### src/rtl/lw_hash_arbiter.sv
// Round-robin arbiter sharing one lw_hmac core between N_REQ requesters.
// Grants whole operations, muxes the owner onto the core and routes results back to the owner only.
module lw_hash_arbiter #(
    parameter int unsigned N_REQ     = 2,
    parameter int unsigned WORD_SIZE = 64,
    parameter int unsigned OP_W      = 4,
    parameter int unsigned WDOG_MAX  = 1023
) (
    input  logic                         clk_i,
    input  logic                         aresetn_i,
    input  logic [N_REQ-1:0]             req_i,
    output logic [N_REQ-1:0]             gnt_o,
    input  logic [N_REQ-1:0]             rq_start_i,
    input  logic [N_REQ-1:0]             rq_abort_i,
    input  logic [N_REQ-1:0]             rq_last_i,
    input  logic [N_REQ-1:0]             rq_data_valid_i,
    input  logic [N_REQ*WORD_SIZE-1:0]   rq_data_i,
    input  logic [N_REQ*OP_W-1:0]        rq_opcode_i,
    input  logic [N_REQ*WORD_SIZE-1:0]   rq_key_i,
    input  logic [N_REQ-1:0]             rq_key_valid_i,
    output logic [N_REQ-1:0]             rq_ready_o,
    output logic [N_REQ-1:0]             rq_key_ready_o,
    output logic [N_REQ-1:0]             rq_done_o,
    output logic [N_REQ-1:0]             rq_timeout_o,
    output logic [8*WORD_SIZE-1:0]       hash_o,
    output logic                         core_start_o,
    output logic                         core_abort_o,
    output logic                         core_last_o,
    output logic                         core_data_valid_o,
    output logic [WORD_SIZE-1:0]         core_data_o,
    output logic [OP_W-1:0]              core_opcode_o,
    output logic [WORD_SIZE-1:0]         core_key_o,
    output logic                         core_key_valid_o,
    input  logic                         core_ready_i,
    input  logic                         core_key_ready_i,
    input  logic                         core_core_ready_i,
    input  logic                         core_done_i,
    input  logic [8*WORD_SIZE-1:0]       core_hash_i
);

    localparam int unsigned IDX_W  = (N_REQ > 1) ? $clog2(N_REQ) : 1;
    localparam int unsigned WD_W   = (WDOG_MAX > 0) ? $clog2(WDOG_MAX + 1) : 1;
    localparam int unsigned HASH_W = 8 * WORD_SIZE;

    typedef enum logic [1:0] {S_IDLE, S_GRANT, S_BUSY, S_RELEASE} state_e;

    state_e              state_q, state_d;
    logic [IDX_W-1:0]    owner_q, owner_d;
    logic [IDX_W-1:0]    rr_q, rr_d;
    logic [N_REQ-1:0]    gnt_q, gnt_d;
    logic [N_REQ-1:0]    done_q, done_d;
    logic [N_REQ-1:0]    tout_q, tout_d;
    logic [HASH_W-1:0]   hash_q, hash_d;
    logic [OP_W-1:0]     opcode_q, opcode_d;
    logic [WD_W-1:0]     wdog_q, wdog_d;

    logic                own_req, own_start, own_abort, own_last, own_dv, own_kv;
    logic [WORD_SIZE-1:0] own_data, own_key;
    logic [OP_W-1:0]     own_op;
    logic                active, owner_act, wd_idle, wd_expire, rel;
    logic                pick_found;
    logic [IDX_W-1:0]    pick_idx;

    // Select the current owner's request lanes
    always_comb begin
        own_req   = 1'b0;
        own_start = 1'b0;
        own_abort = 1'b0;
        own_last  = 1'b0;
        own_dv    = 1'b0;
        own_kv    = 1'b0;
        own_data  = '0;
        own_key   = '0;
        own_op    = '0;
        for (int n = 0; n < int'(N_REQ); n++) begin
            if (IDX_W'(n) == owner_q) begin
                own_req   = req_i[n];
                own_start = rq_start_i[n];
                own_abort = rq_abort_i[n];
                own_last  = rq_last_i[n];
                own_dv    = rq_data_valid_i[n];
                own_kv    = rq_key_valid_i[n];
                own_data  = rq_data_i[n*WORD_SIZE +: WORD_SIZE];
                own_key   = rq_key_i[n*WORD_SIZE +: WORD_SIZE];
                own_op    = rq_opcode_i[n*OP_W +: OP_W];
            end
        end
    end

    // First requester at or after the round-robin pointer
    always_comb begin
        pick_found = 1'b0;
        pick_idx   = '0;
        for (int i = 0; i < int'(N_REQ); i++) begin
            for (int n = 0; n < int'(N_REQ); n++) begin
                if (!pick_found && req_i[n] && (((int'(rr_q) + i) % int'(N_REQ)) == n)) begin
                    pick_found = 1'b1;
                    pick_idx   = IDX_W'(n);
                end
            end
        end
    end

    // Watchdog only counts while the core waits on an idle owner; a done in BUSY beats expiry
    assign active    = (state_q == S_GRANT) || (state_q == S_BUSY);
    assign owner_act = own_start || own_dv || own_kv;
    assign wd_idle   = active && !owner_act && (core_ready_i || core_key_ready_i);
    assign wd_expire = (WDOG_MAX != 0) && wd_idle && (wdog_q == WD_W'(WDOG_MAX))
                       && !((state_q == S_BUSY) && core_done_i);

    // Core-side mux: only the owner reaches the core
    always_comb begin
        core_start_o      = 1'b0;
        core_abort_o      = 1'b0;
        core_last_o       = 1'b0;
        core_data_valid_o = 1'b0;
        core_data_o       = '0;
        core_opcode_o     = '0;
        core_key_o        = '0;
        core_key_valid_o  = 1'b0;
        if (active) begin
            core_start_o      = (state_q == S_GRANT) && own_start;
            core_abort_o      = own_abort || wd_expire;
            core_last_o       = own_last;
            core_data_valid_o = own_dv;
            core_data_o       = own_data;
            core_opcode_o     = (state_q == S_BUSY) ? opcode_q : own_op;
            core_key_o        = own_key;
            core_key_valid_o  = own_kv;
        end
    end

    assign rq_ready_o     = gnt_q & {N_REQ{core_ready_i}};
    assign rq_key_ready_o = gnt_q & {N_REQ{core_key_ready_i}};
    assign gnt_o          = gnt_q;
    assign rq_done_o      = done_q;
    assign rq_timeout_o   = tout_q;
    assign hash_o         = hash_q;

    // Next-state and registered-output logic
    always_comb begin
        state_d  = state_q;
        owner_d  = owner_q;
        rr_d     = rr_q;
        gnt_d    = gnt_q;
        done_d   = '0;
        tout_d   = '0;
        hash_d   = hash_q;
        opcode_d = opcode_q;
        wdog_d   = wdog_q;
        rel      = 1'b0;

        if (active) begin
            if (owner_act) begin
                wdog_d = '0;
            end else if (wd_idle && (wdog_q != WD_W'(WDOG_MAX))) begin
                wdog_d = wdog_q + 1'b1;
            end
        end

        case (state_q)
            S_IDLE: begin
                wdog_d = '0;
                if (pick_found && core_core_ready_i) begin
                    owner_d         = pick_idx;
                    gnt_d           = '0;
                    gnt_d[pick_idx] = 1'b1;
                    state_d         = S_GRANT;
                end
            end
            S_GRANT: begin
                if (own_abort) begin
                    rel = 1'b1;
                end else if (wd_expire) begin
                    rel             = 1'b1;
                    tout_d[owner_q] = 1'b1;
                end else if (own_start && own_dv) begin
                    state_d  = S_BUSY;
                    opcode_d = own_op;
                end else if (!own_req) begin
                    rel = 1'b1;
                end
            end
            S_BUSY: begin
                if (own_abort) begin
                    rel = 1'b1;
                end else if (core_done_i) begin
                    rel             = 1'b1;
                    done_d[owner_q] = 1'b1;
                    hash_d          = core_hash_i;
                end else if (wd_expire) begin
                    rel             = 1'b1;
                    tout_d[owner_q] = 1'b1;
                end
            end
            S_RELEASE: begin
                state_d = S_IDLE;
                rr_d    = (owner_q == IDX_W'(N_REQ - 1)) ? '0 : owner_q + 1'b1;
            end
            default: state_d = S_IDLE;
        endcase

        if (rel) begin
            state_d = S_RELEASE;
            gnt_d   = '0;
            wdog_d  = '0;
        end
    end

    always_ff @(posedge clk_i or negedge aresetn_i) begin
        if (!aresetn_i) begin
            state_q  <= S_IDLE;
            owner_q  <= '0;
            rr_q     <= '0;
            gnt_q    <= '0;
            done_q   <= '0;
            tout_q   <= '0;
            hash_q   <= '0;
            opcode_q <= '0;
            wdog_q   <= '0;
        end else begin
            state_q  <= state_d;
            owner_q  <= owner_d;
            rr_q     <= rr_d;
            gnt_q    <= gnt_d;
            done_q   <= done_d;
            tout_q   <= tout_d;
            hash_q   <= hash_d;
            opcode_q <= opcode_d;
            wdog_q   <= wdog_d;
        end
    end

endmodule

### config.mk
export PLATFORM = asap7
export DESIGN_NAME = lw_hash_arbiter
export DESIGN_NICKNAME = d
export VERILOG_FILES = /design/src/rtl/lw_hash_arbiter.sv
export SDC_FILE = /design/constraint.sdc
export NUM_CORES = 1
export LEC_CHECK = 0
export ABC_AREA = 1
export BUFFER_PORTS_ARGS = -buffer_cell BUFx2_ASAP7_75t_R
export CAP_MARGIN = 15
export CORE_AREA = 1 1 48 48.2
export CORNER = WC
export DETAILED_ROUTE_END_ITERATION = 7
export DIE_AREA = 0 0 49 49.2
export GPL_TIMING_DRIVEN = 0
export SLEW_MARGIN = 0
export SYNTH_ARGS = -nofsm -noshare
export SYNTH_HDL_FRONTEND = slang
export SYNTH_SLANG_ARGS = --single-unit
### constraint.sdc
# times in ps, capacitances in fF
create_clock -name clk_i -period 820 [get_ports clk_i]
set_clock_uncertainty 20 [all_clocks]
set_input_delay 164 -clock clk_i [delete_from_list [all_inputs] [get_ports clk_i]]
set_output_delay 164 -clock clk_i [all_outputs]
set_load 0.5 [all_outputs]
Yosys cells after proc, flatten, opt, wreduce, memory -nomap -nowiden:

Index checks and enable logic that the tools add are counted.
Widths: inputs -> output; s select.

* output and inout port bits: 659
* bits of input ports: 794
* register bits: 536
* logic and storage cells: 133

* add/subtract/negate cells: 3
* reductions and logical operators: 42
* bitwise gates (word level): 5
* equal/unequal tests: 10
* muxes and demuxes: 60
* magnitude comparators: 4

Operator list (number)
* $mux 64: 4
* $logic_not 32->1: 2
* $mux 10: 5
* $mux 2: 15
* $mux 1: 28
* $logic_and 1x1->1: 18
* $mux 4: 3
* $add 10x1->10 const B: 1
* $eq 10x10->1 const B: 1
* $ne 10x10->1 const B: 1
* $ne 3x3->1 const B: 3
* $reduce_bool 4->1: 2
* $eq 2x2->1 const B: 3
* $pmux 2 s3: 1
* $reduce_and 2->1: 3
* $logic_not 1->1: 5
* $logic_or 1x1->1: 5
* $reduce_and 5->1: 1
* $and 2x2->2: 2
* $lt 1x2->1 const B: 2
* $pmux 2 s2: 1
* $reduce_and 4->1: 1
* $reduce_bool 2->1: 2
* $ne 3x2->1 const B: 1
* 10 further kinds: 14

Depth between registers and ports, before layout:

Gate-level depths: netlist of the first run.

* depth in word-level cells: 22
* depth in mapped cells: 13
* gate-level depth less buffers: 12

Worst setup path before layout of the first run:

OpenSTA, ideal clock, no wires.

* path type: reg2out
* start point: register owner_q
* end point: output port core_data_o[10]
* path buffers: 4
* cell stages (with the launch flop): 8
* required time: 636.0 ps
* arrival: 383.3 ps
* setup slack: 252.7 ps
* path through: DFFASRHQNx1 -> BUFx12f -> BUFx2 -> BUFx2 -> BUFx2 -> AND2x2 -> AO21x1 -> AND2x2

* cells in the longest elaborated chain, start to end: 2

Ends and longest elaborated chain
* start, declared: RTL line 48 `logic [IDX_W-1:0] owner_q, owner_d;`
* start signal, assigned: RTL line 223 `owner_q <= owner_d;`
* $mux 64: RTL line 76 `if (IDX_W'(n) == owner_q) begin`
* $mux 64: RTL line 121 `if (active) begin`
* end, declared: RTL line 30 `output logic [WORD_SIZE-1:0] core_data_o,`

No other way between the ends.

Worst setup path after layout of the first run:

* start point: register state_q[0]
* end point: output port core_data_o[0]

* cells in the longest elaborated chain, start to end: 3
* elaborated cells on any way between the ends: 4
* classes of those cells: eq/ne (2); mux (1); reduce/logical (1)

Ends and longest elaborated chain
* start, declared: RTL line 47 `state_e state_q, state_d;`
* start signal, assigned: RTL line 222 `state_q <= state_d;`
* $eq 2x1->1 or $eq 2x2->1 (tied branches): RTL line 105 `assign active = (state_q == S_GRANT) || (state_q == S_BUSY);`
* $logic_or 1x1->1 (*): RTL line 105
* $mux 64 (*): RTL line 121

Every way passes the cells marked *; elsewhere a longest branch is shown, timed or not.

==> reports/summary.md, run 1 <==
• **run status** complete, no violations
• **count of yosys warnings during synthesis** 1
• **Core Region** 2200 sq um
• **Gate power share** 50.6%
• **diodes inserted** 0
• **M2 wire length** 5370 um
• **commonest cells after routing, fill and taps aside** 1,655 x BUFx2, 653 x AO21x1, 546 x INVx1
• **share of total power in the clock network** 17.5%
• **WP data arrival** 599 ps
• **switching power share of the total** 35.8%
• **Max Clk Rate** 1.28 GHz
• **register area share after synthesis** 52.8%
• **area growth from synthesis to final layout** 42.9%
• **Max Fanout on Critical Path** 10
• **number of distinct standard cells referenced by the synthesized netlist** 31
• **PwrDens** 6410 nW/um^2
• **# IOs** 1,453
• **fraction of layout cells with a size suffix above 1** 41.8%
• **first-pass GRT wire length** 26,400 um
• **kind of start point of the critical path** flop
• **pin count of the biggest net entering global routing** 65
• **latest clock arrival within the worst-skew pair** 120 ps
• **setup repair after global routing missed its margin** no
• **Leakage** 5710 nW
• **Highest Signal Layer** M7
• **Worst Path Required** 636 ps
• **post-route clock period utilization** 95.5%
• **TritonCTS Buffers** 35
• **routed length on M4** 3330 um
• **post-layout net count** 5,697
• **# fillers** 9,856
• **detailed-routed wire length on M3** 8740 um
• **critical setup path kind** reg -> out
• **worst setup margin** 36.9 ps
• **setup TNS** 0 ps
• **post-synthesis cell area** 385 sq um
• **IR drop worst, VDD** 2.14 mV
• **routability congestion estimate** 0.739
• **per-cell routed wire length** 3.77 um
• **total of hold buffers inserted after clock tree synthesis** 0
• **cell at the root of the clock tree** BUFx16f
• **reported max-cap violation count** 0
• **Max H-tree Level** 2
• **Final min period** 783 ps
• **number of DRC violations after detailed-routing iteration 0** 792
• **via count of the first global-routing pass** 33,500
• **post-DP HPWL** 17,500 um
• **leading cell type in the layout, fill and taps excluded** BUFx2
• **ratio of routed vias to standard cells** 6.85
• **capturing element type of the critical path** output pin
• **clk slew on worst S/H paths** 21 ps
• **Post-Synthesis Cells** 2,870
• **Die Y-Extent** 49.2 um
• **TritonCTS clock tree** done
• **maximum count of clock buffers along a single path** 3
• **Setup-failing EPs final** 0
• **total via count after detailed routing** 36,800
• **number of input and output port buffers inserted** 1,452
• **final routed DRC violation total** 0
• **worst min path class** in -> async
• **Avg Synthesized Cell Area** 0.134 sq um
• **DRT Wirelength** 20,200 um
• **floorplan die area** 2410 sq um
• **total gr overflow** 0
• **total global routing track utilization** 9.62%
• **pre-CTS setup slack** 103 ps
• **row count** 174
• **endpoints failing hold** 0
• **number of nets with antenna violations after routing** 0
• **Starting Density** 17.4%
• **die span in x** 49 um
• **number of synthesized register bits** 536
• **final number of max-transition violations** 0
• **Pre-antenna DRT Iters** 4
• **relative max-transition margin** 44.0%
• **internal power summed over all cells** 2.25 mW
• **net switching component of the power** 1.26 mW
• **actual slew at the worst max-slew pin** 179 ps
• **TritonCTS Sinks** 536
• **fraction of power consumed by sequential logic** 31.9%
-- power groups by stage --
stage               sequential [mW]  combinational (mW)  clock, mW
detailed placement             1.14                1.79          0
global placement               1.15                1.78          0
CTS                            1.12                1.80      0.622
floorplan                      1.13               0.961          0
finish                         1.12                1.78      0.617
global route                   1.14                1.88      0.643
-- path summary, 6_finish.rpt --
kind,from,endpoint,slack (ps),cells after the start
setup / recovery,state_q[0],core_data_o[0],37,6
hold / removal,aresetn_i,hash_o[109],38,1
setup reg to reg,state_q[0],hash_o[227],119,9
hold reg to reg,hash_o[320],hash_o[320],82,2
max in group asynchronous,aresetn_i,hash_o[428],282,5
min in group clk_i,core_done_i,rq_done_o[1],62,2
-- critical path: stages (launching register included) --
cell and delay [ps]:
DFFASRHQNx1 135, NAND2x2 78, NAND2x1 56, BUFx2 69, BUFx2 58, AND2x2 45, BUFx2 31
-- registers in the layout (all words and copies together) (netlist names) --
register	flops
owner_q	1
state_q	2
rq_timeout_o	2
rr_q	1
wdog_q	10
gnt_o	2
opcode_q	4
rq_done_o	2
hash_o	512
-- metal layers --
layer,track usage (%),up-vias
M1,-,12600
M2,15.6,19600
M3,17.9,3467
M4,6.88,1051
M5,7.67,10
M6,0.0818,6
M7,0,-
-- cells by family after synthesis --
| kind of cell | synth area share, % |
|---|---|
| other cells | 0.0114 |
| buf+inv | 10.6 |
| flops | 52.8 |
| simple gates | 20.4 |
| xor+xnor | 0.167 |
| compound gates | 16.0 |
-- area by class of cell --
cell class | count | area [sq um] | share of cell area, %
plain buffers | 216 | 16.4 | 2.99
inverters | 550 | 24.2 | 4.40
clock inverters | 14 | 1.87 | 0.340
repair buffers | 1462 | 110 | 20.0
multi-input cells | 1566 | 141 | 25.6
clock buffers | 50 | 17.1 | 3.12
well taps | 436 | 12.7 | 2.31
flip-flops and latches | 536 | 203 | 37.0
tie cells | 536 | 23.4 | 4.27
-- synthesized netlist by cell type --
| cell | number | area [sq um] |
|---|---|---|
| AND2x2 | 277 | 24.2 |
| AND2x4 | 1 | 0.146 |
| AND3x1 | 520 | 45.5 |
| AND4x1 | 1 | 0.102 |
| AO21x1 | 653 | 57.1 |
| AO22x1 | 1 | 0.131 |
| AOI21x1 | 12 | 1.40 |
| BUFx12f | 2 | 0.525 |
| BUFx2 | 201 | 14.7 |
| BUFx3 | 13 | 1.14 |
| BUFx6f | 1 | 0.146 |
| DFFASRHQNx1 | 536 | 203 |
| INVx1 | 546 | 23.9 |
| INVx2 | 1 | 0.0583 |
| INVx3 | 3 | 0.219 |
| NAND2x1 | 16 | 1.40 |
| NAND2x2 | 25 | 3.65 |
| NAND3x1 | 1 | 0.160 |
| NAND3x2 | 1 | 0.292 |
| NOR2x1 | 25 | 2.19 |
| NOR2x2 | 2 | 0.292 |
| NOR3x1 | 1 | 0.160 |
| NOR3x2 | 1 | 0.292 |
| OA211x2 | 1 | 0.117 |
| OAI21x1 | 18 | 2.10 |
| OAI22x1 | 4 | 0.583 |
| OR2x2 | 1 | 0.0875 |
| OR3x1 | 1 | 0.0875 |
| TIEHIx1 | 1 | 0.0437 |
| XNOR2x2 | 1 | 0.160 |
| XOR2x2 | 3 | 0.481 |
-- metrics by stage --
| step | instance area, sq um | util (%) | power (mW) | std cells | hold WS [ps] |
|---|---|---|---|---|---|
| after global placement | 526 | 23.9 | 2.93 | 5293 | 82.0 |
| final | 549 | 24.9 | 3.52 | 5366 | 38.5 |
| after detailed placement | 530 | 24.1 | 2.93 | 5302 | 81.5 |
| after floorplan | 408 | - | 2.09 | 3405 | 80.6 |
| after global routing | 549 | 24.9 | 3.66 | 5366 | 28.3 |
| after CTS | 549 | 24.9 | 3.55 | 5366 | 24.3 |
-- repair_timing --
action,4_1_cts,5_1_grt
gates resized for setup,2,0
endpoints found under the setup margin,23,0
setup buffers,1,0
(Power assumes the default switching activity.)
==> run 2: changes to the inputs <==
Settings changed: CORE_AREA 1 1 48 48.2 to 1 1 48.8 49, DIE_AREA 0 0 49 49.2 to 0 0 49.8 50.
==> run 2 against run 1 <==
Against the previous run:
- utilization down 0.76 points
- clock power is 4.1% higher
- critical path depth grew 1
- worst hold slack worse by 14 ps
- total power up 1.1%
- first-iteration DRC count is 3.4% lower
- count of clock-buffer cells in the layout is 2 higher
- routed wire length up 0.94%
- via count fell by 0.12%
- non-clock buffer count up 1
- largest cell class unchanged
==> reports/summary.md, run 2 (synthesis results as in run 1) <==
• **run status** complete, no violations, unchanged
• **row count** 177, was 174
• **cells traversed along the worst timing path** BUFx12f > BUFx2 > BUFx2 > AND2x2 > AO21x1 > AND2x2 > BUFx2, was NAND2x2 > NAND2x1 > BUFx2 > BUFx2 > AND2x2 > BUFx2
• **total global routing track utilization** 9.43%, was 9.62%
• **die span in x** 49.8 um, was 49 um
• **number of nets with antenna violations after routing** 0, unchanged
• **setup repair after global routing missed its margin** no, unchanged
• **# fillers** 9,978, was 9,856
• **pre-CTS setup slack** 95.7 ps, was 103 ps
• **clk slew on worst S/H paths** 23 ps, was 21 ps
• **total gr overflow** 0, unchanged
• **reported max-cap violation count** 0, unchanged
• **DRT Wirelength** 20,400 um, was 20,200 um
• **Max H-tree Level** 2, unchanged
• **R2R Path Start** state_q[0], unchanged
• **Core Region** 2280 sq um, was 2200 sq um
• **slowest library cell on the worst path** DFFASRHQNx1, unchanged
• **actual slew at the worst max-slew pin** 210 ps, was 179 ps
• **Pre-antenna DRT Iters** 4, unchanged
• **Die Y-Extent** 50 um, was 49.2 um
• **diodes inserted** 0, unchanged
• **final design instance area without fill** 551 sq um, was 549 sq um
• **Core Util, Final** 24.2%, was 24.9%
• **IR drop worst, VDD** 2.28 mV, was 2.14 mV
• **maximum count of clock buffers along a single path** 3, unchanged
• **routability congestion estimate** 0.754, was 0.739
• **total via count after detailed routing** 36,700, was 36,800
• **Max Fanout on Critical Path** 10, unchanged
• **Worst Path Buf+Inv** 4, was 3
• **leading cell type in the layout, fill and taps excluded** BUFx2, unchanged
• **post-DP HPWL** 17,600 um, was 17,500 um
• **capturing element type of the critical path** output pin, unchanged
• **cell at the root of the clock tree** BUFx16f, unchanged
• **routed length on M4** 3340 um, was 3330 um
• **ratio of routed vias to standard cells** 6.83, was 6.85
• **Setup-failing EPs final** 0, unchanged
• **TritonCTS clock tree** done, unchanged
• **area growth from synthesis to final layout** 43.3%, was 42.9%
• **Worst Path Required** 636 ps, about the same
• **depth of the worst register-to-register path** 9, unchanged
• **worst min path class** in -> async, unchanged
• **post-route clock period utilization** 96.6%, was 95.5%
• **worst setup margin** 27.6 ps, was 36.9 ps
• **Max stage delay on crit path** 111 ps, was 135 ps
• **per-cell routed wire length** 3.80 um, was 3.77 um
• **endpoints failing hold** 0, unchanged
• **detailed-routed wire length on M3** 8810 um, was 8740 um
• **WP data arrival** 608 ps, was 599 ps
• **latest clock arrival within the worst-skew pair** 119 ps, was 120 ps
• **Largest register FFs** 512, unchanged
• **Leakage** 5740 nW, was 5710 nW
• **number of input and output port buffers inserted** 1,452, unchanged
• **via count of the first global-routing pass** 33,500, about the same
• **worst reg2reg endpoint** hash_o[9], was hash_o[227]
• **floorplan die area** 2490 sq um, was 2410 sq um
• **crit-path most repeated cell** BUFx2, unchanged
• **TritonCTS Sinks** 536, unchanged
• **setup TNS** 0 ps, unchanged
• **critical setup path kind** reg -> out, unchanged
• **final routed DRC violation total** 0, unchanged
• **Max Clk Rate** 1.26 GHz, was 1.28 GHz
• **fraction of layout cells with a size suffix above 1** 41.8%, about the same
• **Final min period** 792 ps, was 783 ps
• **TritonCTS Buffers** 36, was 35
• **Placed Cells incl. Taps** 5,309, was 5,302
• **filler-free cell count of the finished design** 5,376, was 5,366
• **placed cell area** 531 sq um, was 530 sq um
• **CP top delay family** buffers and inverters, was simple AND/OR/NAND/NOR gates
• **M2 wire length** 5630 um, was 5370 um
• **post-layout net count** 5,699, was 5,697
• **Starting Density** 16.9%, was 17.4%
• **relative max-transition margin** 34.4%, was 44.0%
• **setup slack on the worst flop-to-flop path** 104 ps, was 119 ps
• **# IOs** 1,453, unchanged
• **commonest cells after routing, fill and taps aside** 1,656 x BUFx2, 653 x AO21x1, 546 x INVx1, was 1,655 x BUFx2, 653 x AO21x1, 546 x INVx1
• **PwrDens** 6460 nW/um^2, was 6410 nW/um^2
• **final number of max-transition violations** 0, unchanged
• **kind of start point of the critical path** flop, unchanged
• **first-pass GRT wire length** 26,700 um, was 26,400 um
• **total of hold buffers inserted after clock tree synthesis** 0, unchanged
• **number of DRC violations after detailed-routing iteration 0** 765, was 792
• **pin count of the biggest net entering global routing** 67, was 65
## run 2: worst max path at each step
stage	startpoint	to	slack, ps	cells after the start
finish	owner_q	core_key_o[24]	28	7
CTS	owner_q	core_opcode_o[3]	3	8
floorplan	owner_q	core_data_o[10]	253	7
detailed placement	rq_abort_i[1]	hash_o[213]	96	8
global placement	aresetn_i	hash_o[416]	-1336	1
global route	state_q[0]	core_data_o[3]	0.6	7
## run 2: layer usage
layer  global-route usage [%]  share of wire [%]  vias up
M1                          -                  -    12600
M2                       15.7                 28    19700
M3                       17.6                 43     3324
M4                       6.83                 16     1077
M5                       6.85                 13       14
M6                      0.172               0.19       10
M7                          0             0.0098        -
## run 2: repair_timing
action | 4_1_cts | 5_1_grt
setup endpoints to repair | 4 | 5
setup buffers | 0 | 1
pin swaps | 0 | 0
gates resized for setup | 1 | 1
hold endpoints to repair | 0 | 0
## run 2: worst register-to-register path: cells and delay by family (launching register included)
| kind | cells | stage delay [ps] |
|---|---|---|
| buffers and inverters | 5 | 282 |
| DFF | 1 | 134 |
| AOI/OAI and AO/OA | 1 | 46 |
| and+or+nand+nor | 3 | 199 |
## run 2: report_power, final
group / leakage, nW / internal, mW / switching, mW / total, mW
logic: 4110 / 0.847 / 0.944 / 1.80
registers: 1200 / 1.03 / 0.0895 / 1.12
clock network: 426 / 0.393 / 0.249 / 0.642
## run 2: layout make-up
cell class	instances	area, sq um	share of cell area [%]
multi-input combinational	1566	141	25.5
clock buffer	52	17.9	3.26
buffer	217	16.5	2.99
tie	536	23.4	4.25
inverter	550	24.2	4.38
sequential	536	203	36.9
clock inverter	14	2.42	0.439
timing repair buffer	1462	110	19.9
tap	443	12.9	2.34
## run 2: stage by stage
step / hold WS, ps / power (mW)
6_report: 24.2 / 3.56
3_3_place_gp: 81.8 / 2.95
5_1_grt: 17.7 / 3.70
2_1_floorplan: 80.6 / 2.09
3_5_place_dp: 81.6 / 2.94
4_1_cts: 14.7 / 3.59
